<file path="config.mk">
export PLATFORM = ihp-sg13g2
export DESIGN_NAME = uart_tx_arbiter
export DESIGN_NICKNAME = d
export VERILOG_FILES = /design/src/rtl/tx_pkg.sv /design/src/rtl/tx_watchdog.sv /design/src/rtl/uart_tx_arbiter.sv
export SDC_FILE = /design/constraint.sdc
export NUM_CORES = 1
export LEC_CHECK = 0
export BUFFER_PORTS_ARGS = -buffer_cell sg13g2_buf_2
export CAP_MARGIN = 20
export CORE_MARGIN = 20
export CORE_UTILIZATION = 45
export DETAILED_ROUTE_END_ITERATION = 10
export GPL_TIMING_DRIVEN = 1
export HOLD_SLACK_MARGIN = 0.02
export PLACE_DENSITY_LB_ADDON = 0.08
export REMOVE_ABC_BUFFERS = 1
export SLEW_MARGIN = 0
export SYNTH_ARGS = -nofsm -noshare
export SYNTH_HDL_FRONTEND = slang
export SYNTH_SLANG_ARGS = --single-unit
export TNS_END_PERCENT = 20
</file>
<file path="constraint.sdc">
create_clock -name clock -period 1.5 [get_ports clock]
set_clock_uncertainty 0.15 [all_clocks]
set_input_delay 0.075 -clock clock [delete_from_list [all_inputs] [get_ports clock]]
set_output_delay 0.075 -clock clock [all_outputs]
set_load 0.05 [all_outputs]
</file>
<file path="src/rtl/tx_pkg.sv">
// Shared definitions for the UART transmit arbiter: FSM encoding, the idle
// filler byte and the bit positions inside the one-hot grant vector.
package tx_pkg;

  typedef enum logic [1:0] {
    IDLE  = 2'd0,
    ALIGN = 2'd1,
    SEND  = 2'd2
  } tx_state_t;

  localparam logic [7:0] IDLE_BYTE = 8'h00;

  localparam int GRANT_MAN = 0;
  localparam int GRANT_AUT = 1;

endpackage

</file>
<file path="src/rtl/tx_watchdog.sv">
// Saturating cycle counter that flags a stalled transfer once it has counted
// LIMIT-1 cycles without being cleared.
module tx_watchdog #(
  parameter int              TO_W  = 16,
  parameter logic [TO_W-1:0] LIMIT = 16'd8192
) (
  input  logic clock,
  input  logic reset,
  input  logic clear,
  input  logic enable,
  output logic expired
);

  localparam logic [TO_W-1:0] LAST = LIMIT - TO_W'(1);

  logic [TO_W-1:0] count;

  // Clear has priority; the count parks at all-ones instead of wrapping.
  always_ff @(posedge clock or negedge reset) begin
    if (!reset) begin
      count <= '0;
    end else if (clear) begin
      count <= '0;
    end else if (enable && (count != '1)) begin
      count <= count + TO_W'(1);
    end
  end

  assign expired = (count >= LAST);

endmodule

</file>
<file path="src/rtl/uart_tx_arbiter.sv">
// Shares the UART transmit byte between the manual encoder and the script
// executor, keeping IDLE_BYTE on the line between single-byte commands.
module uart_tx_arbiter
  import tx_pkg::*;
#(
  parameter int              TO_W           = 16,
  parameter logic [TO_W-1:0] TIMEOUT_CYCLES = 16'd8192
) (
  input  logic       clock,
  input  logic       reset,
  input  logic       mode_auto,
  input  logic       man_valid,
  input  logic [7:0] man_bits,
  output logic       man_ack,
  input  logic       aut_valid,
  input  logic [7:0] aut_bits,
  output logic       aut_ack,
  input  logic       uart_ready,
  output logic [7:0] uart_bits,
  output logic       busy,
  output logic [1:0] grant,
  output logic       timeout_err,
  input  logic       err_clr
);

  tx_state_t  state, state_n;
  logic [7:0] hold, hold_n;
  logic [7:0] bits_n;
  logic [1:0] grant_n;
  logic       man_ack_n, aut_ack_n, err_n;
  logic       wd_clear, wd_en, wd_expired;
  logic       pick_aut;

  tx_watchdog #(
    .TO_W  (TO_W),
    .LIMIT (TIMEOUT_CYCLES)
  ) u_watchdog (
    .clock   (clock),
    .reset   (reset),
    .clear   (wd_clear),
    .enable  (wd_en),
    .expired (wd_expired)
  );

  always_comb begin
    state_n   = state;
    hold_n    = hold;
    bits_n    = uart_bits;
    grant_n   = grant;
    man_ack_n = 1'b0;
    aut_ack_n = 1'b0;
    err_n     = err_clr ? 1'b0 : timeout_err;
    wd_clear  = uart_ready;
    wd_en     = 1'b0;
    pick_aut  = 1'b0;

    unique case (state)
      IDLE: begin
        bits_n  = IDLE_BYTE;
        grant_n = 2'b00;
        // Nothing is granted in the ack cycle, so a valid still held there
        // cannot buy a second byte for the same handshake.
        if (!(man_ack || aut_ack) && (man_valid || aut_valid)) begin
          pick_aut = aut_valid && (mode_auto || !man_valid);
          hold_n   = pick_aut ? aut_bits : man_bits;
          bits_n   = hold_n;
          grant_n  = pick_aut ? 2'b10 : 2'b01;
          wd_clear = 1'b1;
          state_n  = ALIGN;
        end
      end

      ALIGN: begin
        wd_en  = 1'b1;
        bits_n = hold;
        if (uart_ready) begin
          state_n = SEND;
        end else if (wd_expired) begin
          err_n   = 1'b1;
          grant_n = 2'b00;
          bits_n  = IDLE_BYTE;
          state_n = IDLE;
        end
      end

      SEND: begin
        wd_en  = 1'b1;
        bits_n = hold;
        if (uart_ready) begin
          man_ack_n = grant[GRANT_MAN];
          aut_ack_n = grant[GRANT_AUT];
          grant_n   = 2'b00;
          bits_n    = IDLE_BYTE;
          state_n   = IDLE;
        end else if (wd_expired) begin
          err_n   = 1'b1;
          grant_n = 2'b00;
          bits_n  = IDLE_BYTE;
          state_n = IDLE;
        end
      end

      default: begin
        grant_n = 2'b00;
        bits_n  = IDLE_BYTE;
        state_n = IDLE;
      end
    endcase
  end

  always_ff @(posedge clock or negedge reset) begin
    if (!reset) begin
      state       <= IDLE;
      hold        <= IDLE_BYTE;
      uart_bits   <= IDLE_BYTE;
      grant       <= 2'b00;
      busy        <= 1'b0;
      man_ack     <= 1'b0;
      aut_ack     <= 1'b0;
      timeout_err <= 1'b0;
    end else begin
      state       <= state_n;
      hold        <= hold_n;
      uart_bits   <= bits_n;
      grant       <= grant_n;
      busy        <= (state_n != IDLE);
      man_ack     <= man_ack_n;
      aut_ack     <= aut_ack_n;
      timeout_err <= err_n;
    end
  end

endmodule

</file>
-- Yosys cells after proc, flatten, opt, wreduce, memory -nomap -nowiden
Index checks and enable logic that the tools add are counted.
- flip-flop bits (word level): 40
- logic and storage cells: 58
- eq/ne operators: 4
- $lt $le $gt $ge: 1
- reductions and logical operators: 13
- add/sub/neg operators: 1
- mux-type cells: 30
- operators by type and width (kind ; number):
    8-bit 2-to-1 mux ; 5
    16-bit 2-to-1 mux ; 2
    8-bit case mux with 3 select lines ; 1
    2-bit 2-to-1 mux ; 9
    16-bit by 1-bit adder with 16-bit output (second input constant) ; 1
    16-bit by 13-bit greater-or-equal comparator with 1-bit output (second input constant) ; 1
    16-bit != test (second input constant) ; 1
    2-bit case mux with 3 select lines ; 2
    1-bit 2-to-1 mux ; 11
    2-bit nonzero test ; 2
    1-bit logical AND ; 3
    1-bit logical OR ; 3
    2-bit by 1-bit == test with 1-bit output (second input constant) ; 1
    2-bit == test (second input constant) ; 1
    1-bit logical NOT ; 2
    2-bit logical NOT ; 1
    2-bit != test (second input constant) ; 1
    2-bit AND reduction ; 1
    2-bit OR reduction ; 1

-- Logic depth before layout (Yosys ltp)
- word-level depth: 6
- gate-level depth with buffers: 6
- gate-level depth less buffers: 5

-- Hierarchy
From an unflattened synthesis, not the netlist that was laid out.
- cells, all modules: 236
- area, all modules: 3851.8 µm²
- by module, submodules not included (module ; cells an instance ; times used ; area an instance (µm²)):
    uart_tx_arbiter ; 111 ; 1 ; 1997.6
    tx_watchdog ; 125 ; 1 ; 1854.2

-- Worst setup path before layout
OpenSTA, ideal clock, no wires.
- path kind: flip-flop to flip-flop
- start point: register u_watchdog.count[10]
- end point: register uart_bits[0]
- buffers on the path: 0
- cell stages (with the launch flop): 6
- slack: 0.214 ns
- arrival: 1.017 ns
- path through: dfrbpq_1 -> nand4_1 -> or4_1 -> a21oi_2 -> nor2_2 -> a21o_1
- word-level cells in the longest chain between the ends: 4
- ends and longest elaborated chain (item ; RTL line ; source):
    from (decl) ; tx_watchdog.sv:16 ; logic [TO_W-1:0] count;
    from (signal assigned) ; tx_watchdog.sv:25 ; count <= count + TO_W'(1);
    16-bit by 13-bit greater-or-equal comparator with 1-bit output * ; tx_watchdog.sv:29 ; assign expired = (count >= LAST);
    8-bit 2-to-1 mux * ; uart_tx_arbiter.sv:78, uart_tx_arbiter.sv:95 ;
    8-bit 2-to-1 mux (on tied branches) ; uart_tx_arbiter.sv:89, uart_tx_arbiter.sv:76 ;
    8-bit case mux with 3 select lines * ; uart_tx_arbiter.sv:57 ; unique case (state)
    via bits_n[0] ; uart_tx_arbiter.sv:28 ; logic [7:0] bits_n;
    to (signal assigned) ; uart_tx_arbiter.sv:124 ; uart_bits <= bits_n;
    to (decl) ; uart_tx_arbiter.sv:19 ; output logic [7:0] uart_bits,
The timed path passes the listed nets; every way through them passes the cells marked *.
A chain may end at the register's enable or synchronous reset.

-- Final worst setup path
- start point: register u_watchdog.count[0]
- end point: register uart_bits[6]
The elaborated chain is that of the path after synthesis.

==> summary.md <==
| Metric | Value |
|---|---|
| Initial antenna violation count | `0` |
| Max-Cap Viols | `0` |
| Max-slew violations | `0` |
| RD Place Congestion | `0.502` |
| Post-place setup slack | `0.0952 ns` |
| Fmax | `708 MHz` |
| RSZ-0062 raised after global routing | `false` |
| Sequential Power Share | `0.600` |
| Post-Syn Instances | `183` |
| WL/cell | `24.7 um` |
| H-tree depth | `3` |
| Metal3 WL | `2.71 mm` |
| Crit. End Element | `flop` |
| Max-fanout violation count | `0` |
| Wire length on Metal4 | `125 um` |
| Sw Ratio | `0.261` |
| Grt Metal4 use | `0` |
| Proportion of layout cells with a drive suffix above 1 | `0.207` |
| Crit path kind | `flop to flop` |
| Row cnt | `22` |
| Register area share after synthesis | `0.568` |
| Drt total wl | `6.09 mm` |
| Setup TNS Final | `0 ns` |
| Fin crit share | `0.942` |
| FILL cells | `between 300 and 400` |
| Most frequent cells after synthesis | `dfrbpq_1 (40), a21o_1 (18), nor2_1 (17)` |
| Syn avg cell area | `18.8 um2` |
| Die Area | `~16000 um2` |
| Lkg Pwr | `221 nW` |
| Total clock sinks | `40` |
| Most frequent cell after synthesis | `dfrbpq_1` |
| Clock share of power | `0.138` |
| Post-synth top area share | `0.568` |
| Area growth syn-to-layout | `18.6%` |
| Reg clk slew, reported paths | `0.04 ns` |
| Number of library cell types mapped by synthesis | `28` |
| Slew of the pin with the lowest slew margin | `between 0.3 and 0.4 ns` |
| Maximum vdd drop | `between 5 and 6 mV` |
| DRC viols | `0` |
| Setup ws final | `0.0876 ns` |
| CP arrival | `around 1.4 ns` |
| Synth Register Bits | `40` |
| Inserted Diodes | `0` |
| Synth Flop Type | `dfrbpq_1` |
| Max FO, Critical Path | `8` |
| Port Buffers | `36` |
| Status | `finished, final reports clean` |
| GR Util Metal2 | `0.141` |
| Via count | `1476` |
| CTS tree | `done` |
| Comb pwr share | `0.262` |
| Synth area leader | `dfrbpq_1` |
| Metal3 global-route usage | `0.0871` |
| DRT Metal2 WL | `3.25 mm` |
| Initial DRC Count | `98` |
| Top post-synthesis cells by area | `dfrbpq_1 (57%), a21o_1 (6.6%), mux2_1 (4.2%)` |
| Detail Route Antenna Nets | `0` |
| Largest net degree at the start of global routing | `9` |
| Num ports | `37` |
| Minimum clock period | `1.41 ns` |
| GRT busiest layer | `Metal2` |
| Yosys Warn Count | `1` |
| Core Footprint | `a little over 7000 um2` |
| TritonCTS buffer count | `9` |
| GRT Total Usage | `0.0554` |
| Int Pwr | `approximately 0.0024 W` |
| First-pass GRT wire length | `about 10 mm` |
| Die span in x | `128 um` |
| Mapped Area | `3450 um2` |
| Tap cells | `0` |
| Worst Setup Start Kind | `flop` |
| Initial Util | `0.475` |
| Clk Latency, worst-skew pair | `0.22 ns` |
| P_sw | `0.000835 W` |
| Dpl hpwl | `4.69 mm` |
| Rel. slew slack | `0.878` |
| Nets@finish | `271` |
| Core Util, Final | `0.563` |
| HP Class | `primary input to flop` |
| Grt ovf | `0` |
| Total Power | `around 0.0032 W` |
| Root buffer cell | `buf_4` |
| Pwr/cell area | `782 nW/um2` |
| TritonRoute pass-1 iters | `4` |
| Die Span Y | `128 um` |
| Vias in the first global route | `about 1600` |
| Final hold slack | `0.0530 ns` |
| CTS max path bufs | `2` |
| Worst endpoint required time | `1.46 ns` |
| Finish-stage setup viols | `0` |
| Vias/cell | `6.00` |
| Final Hold Viols | `0` |
critical path: stages (launching register included):
cell and delay (ns):
dfrbpq_1 0.23, nand3_1 0.14, buf_1 0.12, or4_1 0.26
a21oi_2 0.14, nor2_2 0.13, a21o_1 0.14
area by class of cell:
type / instances / area [um2] / share of cell area
Sequential cell: 40 / 1960 / 0.479
Multi-Input combinational cell: 129 / 1410 / 0.344
Timing Repair Buffer: 59 / 541 / 0.132
Clock buffer: 9 / 131 / 0.0320
Inverter: 9 / 49.0 / 0.0120
power groups by stage:
stage	logic, W	clock network, W	registers, W
after floorplan	0.000370	0	0.00212
after global placement	0.000819	0	0.00193
after detailed placement	0.000834	0	0.00194
after CTS	0.000847	0.000452	0.00192
after global routing	0.000911	0.000492	0.00193
final	0.000837	0.000440	0.00192
path summary, 6_finish.rpt:
kind,from,endpoint,slack [ns],depth (start not counted)
max in group asynchronous,reset,u_watchdog.count[1]$_DFFE_PN0P_,0.61,3
worst max register to register,u_watchdog.count[0]$_DFFE_PN0P_,uart_bits[6]$_DFF_PN0_,0.09,6
min in group asynchronous,reset,u_watchdog.count[10]$_DFFE_PN0P_,0.29,2
worst min-delay path,aut_bits[6],hold[6]$_DFFE_PN0P_,0.05,4
worst min register to register,u_watchdog.count[4]$_DFFE_PN0P_,u_watchdog.count[4]$_DFFE_PN0P_,0.15,2
worst max-delay path,u_watchdog.count[0]$_DFFE_PN0P_,uart_bits[6]$_DFF_PN0_,0.09,6
cells in the final DEF (no fill, tap or decap):
master         netlist  final
a21oi_2              1      1
nor3_1              11     10
inv_1                9      9
nand2_1              6      6
and4_2               1      1
or4_1                1      1
nand3_1              6      6
a21o_1              18     18
nor2b_1              4      4
and2_1               8      8
or3_1                1      1
and3_1               4      4
nand3b_1             1      1
a21oi_1              9      9
nand2b_1             1      1
mux2_1               8      8
xor2_1               2      2
buf_2                1     37
o21ai_1              9      9
nor2_2               1      1
xnor2_1             10     10
dfrbpq_1            40     40
nor4_1               6      6
buf_1                4     17
dlygate4sd3_1        0      5
buf_4                0      9
nand4_1              2      2
and4_1               1      1
nor2_1              17     17
nor3_2               1      2
kinds of logic (layout without fill, tap and decap cells):
logic type	Yosys count	after routing	share of synthesized area
AND/OR/NAND/NOR	72	72	0.196
flip-flops	40	40	0.568
AO/OA/AOI/OAI	37	37	0.118
buffers and inverters	14	77	0.0253
XOR/XNOR	12	12	0.0505
multiplexers	8	8	0.0421
registers in the layout, summed over array words and instances, names as in the netlist:
| register | count |
|---|---|
| timeout_err | 1 |
| man_ack | 1 |
| uart_bits | 8 |
| u_watchdog.count | 16 |
| hold | 8 |
| state | 2 |
| aut_ack | 1 |
| busy | 1 |
| grant | 2 |
routing by layer:
layer,vias up,part of all wire
Metal3,20,0.45
Metal5,-,0
Metal4,0,0.021
Metal2,654,0.53
Metal1,802,-
stage by stage:
stage               area (um2)  instances
floorplan                 3410        178
global placement          3850        229
detailed placement        3850        229
CTS                       4060        243
global route              4090        246
finish                    4090        246
what timing repair did:
item | CTS | global route
gates resized for setup | 0 | 1
setup buffers | 0 | 3
hold buffers | 5 | 0
setup endpoints to repair | 0 | 6
endpoints found under the hold margin | 9 | 0
Note: power is estimated with default switching activity, not from simulation.
